File: config.mk
export PLATFORM = ihp-sg13g2
export DESIGN_NAME = udp_axis_emitter
export DESIGN_NICKNAME = d
export VERILOG_FILES = /design/src/rtl/udp_pkg.sv /design/src/rtl/udp_beat_mux.sv /design/src/rtl/udp_axis_emitter.sv
export SDC_FILE = /design/constraint.sdc
export NUM_CORES = 2
export LEC_CHECK = 0
export ABC_AREA = 1
export BUFFER_PORTS_ARGS = -buffer_cell sg13g2_buf_1
export CORE_ASPECT_RATIO = 2
export CORE_MARGIN = 20
export CORE_UTILIZATION = 30
export DETAILED_ROUTE_END_ITERATION = 16
export PLACE_DENSITY = 0.5
export SETUP_SLACK_MARGIN = 0.4
export SLEW_MARGIN = 20
export SYNTH_ARGS = -nofsm -noshare
export SYNTH_HDL_FRONTEND = slang
export SYNTH_SLANG_ARGS = --single-unit
File: constraint.sdc
create_clock -name clock -period 2.31 [get_ports clock]
set_input_delay 0.231 -clock clock [delete_from_list [all_inputs] [get_ports clock]]
set_output_delay 0.231 -clock clock [all_outputs]
set_load 0.1 [all_outputs]
File: src/rtl/udp_pkg.sv
// ---------------------------------------------------------------------------
// udp_pkg
// Shared types and helpers for the UDP AXI-Stream emitter.
//   state_t       : emitter FSM states (IDLE, HDR0, HDR1, PAY)
//   udp_head_t    : UDP header fields as carried by the parsed record
//   UDP_HDR_BYTES : size of the UDP header in bytes
//   keep_from_rem : tkeep pattern for the final payload beat, given len%4
// ---------------------------------------------------------------------------
package udp_pkg;

   typedef enum logic [1:0] {
      IDLE = 2'd0,
      HDR0 = 2'd1,
      HDR1 = 2'd2,
      PAY  = 2'd3
   } state_t;

   typedef struct packed {
      logic [15:0] src_port;
      logic [15:0] dst_port;
      logic [15:0] length;
      logic [15:0] checksum;
   } udp_head_t;

   localparam int UDP_HDR_BYTES = 8;

   // A remainder of 0 means the last beat is full.
   function automatic logic [3:0] keep_from_rem(input logic [1:0] rem);
      logic [3:0] keep;
      case (rem)
         2'd1:    keep = 4'h1;
         2'd2:    keep = 4'h3;
         2'd3:    keep = 4'h7;
         default: keep = 4'hF;
      endcase
      return keep;
   endfunction

endpackage

File: src/rtl/udp_beat_mux.sv
// ---------------------------------------------------------------------------
// udp_beat_mux
// Combinational payload beat selection. For a beat index and an effective
// payload length it returns the 32-bit lane (bytes 4k..4k+3, byte 4k in
// [7:0]), its tkeep, and whether this is the final payload beat. Lanes whose
// keep bit is 0 are forced to zero.
// Ports:
//   data     : registered payload, byte i = bits [8i+7:8i]
//   eff_len  : effective payload length in bytes (1..PAYLOAD_BYTES when used)
//   beat_idx : payload beat index
//   lane     : selected, masked 32-bit beat data
//   keep     : byte enables for the beat
//   last     : beat is the final payload beat
// ---------------------------------------------------------------------------
module udp_beat_mux
   import udp_pkg::*;
#(
   parameter int PAYLOAD_BYTES = 64,
   parameter int BEAT_W        = 5,
   parameter int LEN_W         = 7
) (
   input  logic [PAYLOAD_BYTES*8-1:0] data,
   input  logic [LEN_W-1:0]           eff_len,
   input  logic [BEAT_W-1:0]          beat_idx,
   output logic [31:0]                lane,
   output logic [3:0]                 keep,
   output logic                       last
);

   localparam int BEATS = PAYLOAD_BYTES / 4;

   logic [31:0]      raw_lane;
   logic [LEN_W-1:0] last_idx;
   logic [LEN_W-1:0] idx_ext;

   // Index of the final beat is (eff_len-1)/4; eff_len==0 never reaches here.
   assign last_idx = (eff_len - LEN_W'(1)) >> 2;
   assign idx_ext  = LEN_W'(beat_idx);
   assign last     = (idx_ext == last_idx);
   assign keep     = last ? keep_from_rem(eff_len[1:0]) : 4'hF;

   always_comb begin
      raw_lane = '0;
      for (int b = 0; b < BEATS; b++) begin
         if (beat_idx == BEAT_W'(b)) begin
            raw_lane = data[b*32 +: 32];
         end
      end
   end

   always_comb begin
      lane = '0;
      for (int i = 0; i < 4; i++) begin
         lane[i*8 +: 8] = keep[i] ? raw_lane[i*8 +: 8] : 8'h00;
      end
   end

endmodule

File: src/rtl/udp_axis_emitter.sv
// ---------------------------------------------------------------------------
// udp_axis_emitter
// Takes one parsed UDP record per handshake and re-serialises it onto a
// 32-bit AXI-Stream master: two header beats ({dst,src}, {checksum,length})
// followed by ceil(eff_len/4) payload beats. eff_len = min(len, PAYLOAD_BYTES);
// an oversize record is truncated and flagged with tuser on its tlast beat.
//
// Handshakes: a transfer happens on a rising clock edge where valid && ready
// are both high. io_in_ready is high only in IDLE. io_axis_tvalid, once high,
// stays high and all beat fields stay stable until the sink accepts it; the
// sink's tready is ignored while tvalid is low.
//
// All AXIS outputs are registered; the next beat is computed from the next
// FSM state and loaded only on a handshake, so tready never reaches tdata
// combinationally.
//
// Optional build macro UDP_EMIT_LEN_CHECK_EN: when defined, the UDP length
// field is compared against len+8 (modulo 2^16) and a mismatch also raises
// tuser on the tlast beat; the frame itself is unchanged.
//
// Ports:
//   clock, reset (async, active-low)
//   io_in_*      : record input (valid/ready, payload, length, UDP header)
//   io_axis_*    : AXI-Stream master (tvalid/tready, tdata, tkeep, tlast,
//                  tuser = frame error on the tlast beat)
// ---------------------------------------------------------------------------
module udp_axis_emitter
   import udp_pkg::*;
#(
   parameter int PAYLOAD_BYTES = 64,
   parameter int TDATA_W       = 32
) (
   input  logic                       clock,
   input  logic                       reset,
   input  logic                       io_in_valid,
   output logic                       io_in_ready,
   input  logic [PAYLOAD_BYTES*8-1:0] io_in_bits_data,
   input  logic [15:0]                io_in_bits_len,
   input  logic [15:0]                io_in_bits_udp_head_src_port,
   input  logic [15:0]                io_in_bits_udp_head_dst_port,
   input  logic [15:0]                io_in_bits_udp_head_length,
   input  logic [15:0]                io_in_bits_udp_head_checksum,
   output logic                       io_axis_tvalid,
   input  logic                       io_axis_tready,
   output logic [TDATA_W-1:0]         io_axis_tdata,
   output logic [3:0]                 io_axis_tkeep,
   output logic                       io_axis_tlast,
   output logic                       io_axis_tuser
);

   localparam int BEATS  = PAYLOAD_BYTES / 4;
   localparam int BEAT_W = $clog2(BEATS) + 1;
   localparam int LEN_W  = $clog2(PAYLOAD_BYTES + 1);

   if (TDATA_W != 32) begin : g_bad_tdata_w
      $error("udp_axis_emitter: only TDATA_W=32 is supported");
   end
   if ((PAYLOAD_BYTES % 4) != 0) begin : g_bad_payload_bytes
      $error("udp_axis_emitter: PAYLOAD_BYTES must be a multiple of 4");
   end

   // ------------------------------------------------------------------
   // Record capture
   // ------------------------------------------------------------------
   udp_head_t                  in_head;
   logic                       hs_in;
   logic                       hs_out;
   logic [LEN_W-1:0]           eff_len_d;
   logic                       oversize_d;
   logic                       len_err_d;

   logic [PAYLOAD_BYTES*8-1:0] data_q;
   logic [LEN_W-1:0]           eff_len_q;
   logic [15:0]                length_q;
   logic [15:0]                csum_q;
   logic                       oversize_q;
   logic                       len_err_q;

   assign in_head.src_port = io_in_bits_udp_head_src_port;
   assign in_head.dst_port = io_in_bits_udp_head_dst_port;
   assign in_head.length   = io_in_bits_udp_head_length;
   assign in_head.checksum = io_in_bits_udp_head_checksum;

   logic in_ready_q;
   logic tvalid_q;

   assign hs_in  = io_in_valid && in_ready_q;
   assign hs_out = tvalid_q && io_axis_tready;

   assign oversize_d = (io_in_bits_len > 16'(PAYLOAD_BYTES));
   assign eff_len_d  = oversize_d ? LEN_W'(PAYLOAD_BYTES)
                                  : io_in_bits_len[LEN_W-1:0];

`ifdef UDP_EMIT_LEN_CHECK_EN
   assign len_err_d = (in_head.length != (io_in_bits_len + 16'(UDP_HDR_BYTES)));
`else
   assign len_err_d = 1'b0;
`endif

   // src/dst go straight into the HDR0 beat register; only the fields
   // needed later are kept here.
   always_ff @(posedge clock or negedge reset) begin
      if (!reset) begin
         data_q     <= '0;
         eff_len_q  <= '0;
         length_q   <= '0;
         csum_q     <= '0;
         oversize_q <= 1'b0;
         len_err_q  <= 1'b0;
      end else if (hs_in) begin
         data_q     <= io_in_bits_data;
         eff_len_q  <= eff_len_d;
         length_q   <= in_head.length;
         csum_q     <= in_head.checksum;
         oversize_q <= oversize_d;
         len_err_q  <= len_err_d;
      end
   end

   // ------------------------------------------------------------------
   // FSM: state register / next-state / registered-output next values
   // ------------------------------------------------------------------
   state_t            state_q;
   state_t            state_d;
   logic [BEAT_W-1:0] beat_q;
   logic [BEAT_W-1:0] beat_d;

   logic [31:0]       tdata_q;
   logic [31:0]       tdata_d;
   logic [3:0]        tkeep_q;
   logic [3:0]        tkeep_d;
   logic              tlast_q;
   logic              tlast_d;
   logic              tuser_q;
   logic              tuser_d;
   logic              tvalid_d;
   logic              in_ready_d;

   logic [31:0]       mux_lane;
   logic [3:0]        mux_keep;
   logic              mux_last;
   logic              frame_err;

   assign frame_err = oversize_q | len_err_q;

   always_ff @(posedge clock or negedge reset) begin
      if (!reset) begin
         state_q    <= IDLE;
         beat_q     <= '0;
         in_ready_q <= 1'b0;
         tvalid_q   <= 1'b0;
         tdata_q    <= '0;
         tkeep_q    <= '0;
         tlast_q    <= 1'b0;
         tuser_q    <= 1'b0;
      end else begin
         state_q    <= state_d;
         beat_q     <= beat_d;
         in_ready_q <= in_ready_d;
         tvalid_q   <= tvalid_d;
         tdata_q    <= tdata_d;
         tkeep_q    <= tkeep_d;
         tlast_q    <= tlast_d;
         tuser_q    <= tuser_d;
      end
   end

   // tlast_q marks the final beat of the frame in both HDR1 and PAY.
   always_comb begin
      state_d = state_q;
      beat_d  = beat_q;
      case (state_q)
         IDLE: begin
            if (hs_in) state_d = HDR0;
         end
         HDR0: begin
            if (hs_out) state_d = HDR1;
         end
         HDR1: begin
            if (hs_out) begin
               state_d = tlast_q ? IDLE : PAY;
               beat_d  = '0;
            end
         end
         PAY: begin
            if (hs_out) begin
               if (tlast_q) begin
                  state_d = IDLE;
                  beat_d  = '0;
               end else begin
                  beat_d  = beat_q + BEAT_W'(1);
               end
            end
         end
         default: begin
            state_d = IDLE;
            beat_d  = '0;
         end
      endcase
   end

   udp_beat_mux #(
      .PAYLOAD_BYTES (PAYLOAD_BYTES),
      .BEAT_W        (BEAT_W),
      .LEN_W         (LEN_W)
   ) u_beat_mux (
      .data     (data_q),
      .eff_len  (eff_len_q),
      .beat_idx (beat_d),
      .lane     (mux_lane),
      .keep     (mux_keep),
      .last     (mux_last)
   );

   // Beat registers change only on an accepted transfer, which keeps them
   // stable through sink stalls.
   always_comb begin
      tvalid_d   = tvalid_q;
      tdata_d    = tdata_q;
      tkeep_d    = tkeep_q;
      tlast_d    = tlast_q;
      tuser_d    = tuser_q;
      in_ready_d = (state_d == IDLE);
      if (hs_in || hs_out) begin
         case (state_d)
            HDR0: begin
               tvalid_d = 1'b1;
               tdata_d  = {in_head.dst_port, in_head.src_port};
               tkeep_d  = 4'hF;
               tlast_d  = 1'b0;
               tuser_d  = 1'b0;
            end
            HDR1: begin
               tvalid_d = 1'b1;
               tdata_d  = {csum_q, length_q};
               tkeep_d  = 4'hF;
               tlast_d  = (eff_len_q == '0);
               tuser_d  = (eff_len_q == '0) && frame_err;
            end
            PAY: begin
               tvalid_d = 1'b1;
               tdata_d  = mux_lane;
               tkeep_d  = mux_keep;
               tlast_d  = mux_last;
               tuser_d  = mux_last && frame_err;
            end
            default: begin
               tvalid_d = 1'b0;
               tdata_d  = '0;
               tkeep_d  = '0;
               tlast_d  = 1'b0;
               tuser_d  = 1'b0;
            end
         endcase
      end
   end

   assign io_in_ready    = in_ready_q;
   assign io_axis_tvalid = tvalid_q;
   assign io_axis_tdata  = tdata_q;
   assign io_axis_tkeep  = tkeep_q;
   assign io_axis_tlast  = tlast_q;
   assign io_axis_tuser  = tuser_q;

endmodule

* Word-level counts from Yosys, hierarchy flattened
Cells that the tools add are included.
** Storage, ports and cells
- Register bits :: 599
- Bits in latches :: 0
- Memory bits (writable) :: 0
- Memory bits (read-only) :: 0
- Input bits :: 596
- Output and inout port bits :: 40
- Logic and storage cells :: 91
- Memories kept :: 0
** Cells by class
- Add/sub/neg operators :: 2
- Multiply operators :: 0
- Divide/modulo/power cells :: 0
- Order comparisons :: 1
- Equality and inequality tests :: 25
- Shift operators :: 0
- Multiplexer cells :: 39
- Bitwise gates (word level) :: 0
- Reduce and logical (&&, ||, !) cells :: 11
** Operator list (number)
- $mux W32 :: 16
- $pmux W32 S3 :: 1
- $eq A5 B4 Y1 const B :: 8
- $mux W8 :: 4
- $eq A5 B3 Y1 const B :: 4
- $gt A16 B7 Y1 const B :: 1
- $mux W5 :: 3
- $eq A2 B2 Y1 const B :: 6
- $mux W2 :: 6
- $pmux W4 S3 :: 1
- $eq A5 B2 Y1 const B :: 2
- $pmux W5 S2 :: 1
- $pmux W2 S4 :: 1
- $pmux W4 S2 :: 1
- $logic_not A7 Y1 :: 1
- $mux W7 :: 1
- $sub A7 B1 Y7 const B :: 1
- $eq A2 B1 Y1 const B :: 3
- $add A5 B1 Y5 const B :: 1
- $eq A5 B1 Y1 const B :: 1
- $eq A5 B5 Y1 :: 1
- $logic_not A5 Y1 :: 1
- $logic_and A1 B1 Y1 :: 4
- $logic_not A2 Y1 :: 2
- 6 further kinds :: 7

* Depth between registers and ports, before layout
- Word-level depth :: 23
- Depth in mapped cells :: 19
- Depth with buffers taken out :: 15

* Hierarchy
A second synthesis with hierarchy kept.
** Unflattened totals
- Cells, all modules :: 2440
- Area, all modules :: 50382.0 µm²
** By module, submodules not included
- udp_axis_emitter :: times used 1, cells each 1583, area each 43108.1 µm², sequential area each 29344.3 µm²
- udp_beat_mux :: times used 1, cells each 857, area each 7273.9 µm², sequential area each 0.0 µm²

* Worst setup path before layout
OpenSTA, ideal clock, no wires.
- Path type :: flip-flop to flip-flop
- Start :: register io_axis_tkeep[0] (netlist name)
- End :: register tdata_q[3], in the netlist io_axis_tdata[3]
- Setup time :: 124 ps
- Data arrival time :: 1804 ps
- Data required time :: 2186 ps
- Slack :: 383 ps
- Cell stages (with the launch flop) :: 18
- Buffers on the path :: 5
- Clock period less this slack :: 1927 ps
- Path through :: dfrbpq_1 -> nand3_1 -> buf_4 -> nor2_2 -> nand2_2 -> nand2b_2 -> buf_8 -> nand2_2 -> buf_8 -> nor2_2 -> buf_16 -> buf_16 -> nand4_1 -> nand2_2 -> nor2_2 -> nand3_1 -> nand2_2 -> a21oi_2
** RTL lines
- end signal, assigned :: RTL line udp_axis_emitter.sv:161 : tdata_q <= tdata_d;
- end, declared :: RTL line udp_axis_emitter.sv:128 : logic [31:0] tdata_q;

==> results by group <==
Layout
  – Layout Cell Area excl Fill: 75100 sq um
  – P&R area growth vs syn: 37.7%
  – FF+latch area: 29300 sq um
  – Ratio of cells with drive above 1 in the final layout: 13.1%
  – Most frequent cells in the layout: 975 x buf_1, 593 x dfrbpq_1, 461 x dlygate4sd3_1
  – Filler instances: 10800
  – Layout Nets: 5254
  – Commonest non-fill, non-tap cell in the layout: buf_1
  – Area of the multi-input gates: 21200 sq um

Yosys
  – Largest area contributor in the netlist: dfrbpq_1
  – FF+latch count, synth: 598
  – Mux share of post-synthesis cell area: 9.58%
  – XOR/XNOR Fraction of Synth Area: 0.293%
  – Ranking of synthesized cells by area: dfrbpq_1 54%, mux2_1 9.6%, nor2_1 6.9%
  – Seq/Total Area, Yosys: 53.7%
  – Largest family of logic cells by synthesized area: simple AND/OR/NAND/NOR gates
  – Synth warn: 1
  – Simple-gate share of the synthesized area: 21.0%
  – Mapped cell area: 54600 sq um
  – Most used DFF post-synth: dfrbpq_1
  – Post-synthesis net count: 3739
  – Cells after synthesis: 3143
  – Synth top area share: 53.7%
  – Synthesized area per cell: 17.4 sq um
  – Compound-cell area share of the yosys netlist: 6.44%
  – Post-synth cell types: 31

Setup path
  – Worst setup EP type: flop
  – Crit Path Category: reg2reg
  – Reg2reg end: io_axis_tdata[21]$_DFFE_PN0P_
  – Worst r2r src: io_axis_tkeep[0]$_DFFE_PN0P_
  – Maximum fanout along the worst path: 8
  – Reg2Reg Depth: 17
  – Required time worst endpoint: 2550 ps
  – Worst reg2reg setup slack: 470 ps
  – Startpoint Class: flop
  – Arr. time, crit path: 2080 ps

STA
  – Worst clock skew: 15.5 ps
  – Min Tclk post-route: 1840 ps
  – Fin crit share: 79.7%
  – Final WS setup: 470 ps
  – Max-slew violation count: 0
  – Final setup viols: 0
  – Unrepaired setup endpoints after global routing: true
  – Max-fanout violation count: 1
  – Slew HR: 79.4%
  – Final hold violation count: 0
  – Worst-margin pin slew: 517 ps
  – Setup tns final: 0 ps
  – Maximum clock rate: 0.543 GHz
  – Hold Slack: 60.0 ps

Placement
  – Port Buf Inserts: 635
  – Hpwl dp: 144 mm
  – Routability cong.: 0.619
  – Placed cell area: 60400 sq um
  – Dpl ws: 4.74 ps

Detailed routing
  – Final antenna-violating net count: 0
  – Vias/cell: 5.90
  – DR WL/cell: 37.8 um
  – Drt total wl: 176 mm
  – Initial DRT Pass Iterations: 5
  – Initial DRC count: 1532
  – Via Count: 27500
  – # DRC: 0

Floorplanning
  – Tap Count: 0
  – Width of the die: 342 um
  – CORE AREA: 180000 sq um
  – Initial Utilization: 30.4%
  – Die area: 220000 sq um
  – I/O pin cnt: 636
  – Die Height: 643 um
  – Rows: 158

Hold path
  – Hold Crit Class: in2reg
  – Hold path startpoint: io_in_bits_data[60]
  – Hold path cells: 3
  – Worst Hold End: data_q[60]$_DFFE_PN0P_

Clock tree
  – H-Tree Depth: 4
  – Clk pin slew, worst setup/hold paths: 30 ps
  – CTS tree: built
  – TritonCTS buffer count: 92
  – Worst-Skew Late Latency: 370 ps
  – CTS Sinks: 598
  – CTS max path bufs: 3
  – Root buf cell: buf_16

Pwr
  – Max VDD drop: 11.9 mV
  – Leak: 7140 nW
  – Total power: 47.1 mW
  – Pwr Density: 627 nW/um^2

Global route
  – Initial antenna violation count: 14
  – GRT Total Usage: 10.2%
  – First-pass GRT wire length: 243 mm
  – GRT overflow: 0
  – Vias in the first global route: 28600
  – Largest net degree at the start of global routing: 17

Outcome
  – Failing checks: max-fanout violations
  – Status: complete, but fails checks

Run
  – Max Cap Violations: 0
-- synthesized netlist by cell type, types with 34 or more instances --
cell,n
dfrbpq_1,598
buf_8,68
a21oi_1,268
buf_1,112
nand2_2,47
mux2_1,288
nor3_1,259
nand4_1,193
nand2_1,276
nand3_1,42
inv_1,285
a21oi_2,34
nor2_1,520
-- flip-flops by register name, indices dropped and copies added, names as in the netlist --
signal	count
beat_q	5
csum_q	16
data_q	512
eff_len_q	7
io_axis_tdata	32
io_axis_tkeep	4
io_axis_tlast	1
io_axis_tuser	1
io_in_ready	1
length_q	16
oversize_q	1
state_q	2
-- worst max-delay path by stage --
| stage | start | to | slack [ps] | cells after the start |
|---|---|---|---|---|
| finish | io_axis_tkeep[0]$_DFFE_PN0P_ | io_axis_tdata[21]$_DFFE_PN0P_ | 470 | 17 |
| global route | io_axis_tkeep[0]$_DFFE_PN0P_ | io_axis_tdata[21]$_DFFE_PN0P_ | 320 | 17 |
| CTS | io_axis_tlast$_DFFE_PN0P_ | io_axis_tdata[29]$_DFFE_PN0P_ | 370 | 14 |
| detailed placement | io_axis_tready | io_axis_tdata[20]$_DFFE_PN0P_ | 5 | 18 |
| global placement | io_axis_tready | io_axis_tdata[20]$_DFFE_PN0P_ | -50 | 18 |
| floorplan | io_axis_tlast$_DFFE_PN0P_ | io_axis_tdata[3]$_DFFE_PN0P_ | 460 | 18 |
-- worst max-delay path: stages (launching register included) --
cell and delay, ps:
dfrbpq_2 180, nand3_1 130, nor2_2 170, buf_2 120, nand2b_2 80, a21oi_2 80
nand2_2 70, buf_8 90, buf_8 90, buf_16 90, buf_8 80, nor3_1 160
nor2_1 100, nand2_2 50, nor2_2 60, nand3_1 60, nand2_2 50, a21oi_2 50
-- per-stage QoR --
stage / utilization, % / std cells
3_3_place_gp: 33.6 / 4055
5_1_grt: 41.8 / 4663
2_1_floorplan: - / 3143
6_report: 41.8 / 4663
3_5_place_dp: 33.6 / 4055
4_1_cts: 40.3 / 4603
-- power by group --
part / total, mW / switching, mW / internal (mW)
registers: 22.4 / 1.57 / 20.8
logic: 15.4 / 8.94 / 6.41
clock network: 9.39 / 3.29 / 6.10
total: 47.1 / 13.8 / 33.3
-- cells by family (layout without fill, tap and decap cells) --
family                    Yosys count  after routing
and+or+nand+nor                  1366           1366
DFF                               598            598
buffers and inverters             533           2052
AOI/OAI and AO/OA                 347            347
muxes                             288            288
xor gates and xnor gates           11             11
other                               0              1
-- routing by layer --
layer / track usage, % / wire length, um / vias to the layer above
Metal1: - / - / 14100
Metal2: 24.3 / 88700 / 12800
Metal3: 17.0 / 82500 / 602
Metal4: 0.128 / 4760 / 18
Metal5: 0 / 159 / -
-- final cells by class --
| class | instances | share of cell area, % |
|---|---|---|
| sequential | 598 | 39.0 |
| multi-input combinational | 2012 | 28.2 |
| clock buffer | 97 | 5.86 |
| clock inverter | 1 | 0.00966 |
| timing repair buffer | 1666 | 24.7 |
| antenna | 1 | 0.00725 |
| inverter | 288 | 2.12 |
-- timing repair --
item	in CTS	in global routing
setup buffers	19	29
hold buffers	431	30
pin swaps	24	111
endpoints found under the setup margin	47	44
gates resized for setup	87	308
endpoints found under the hold margin	431	30
Power figures use the tool's default switching activity.
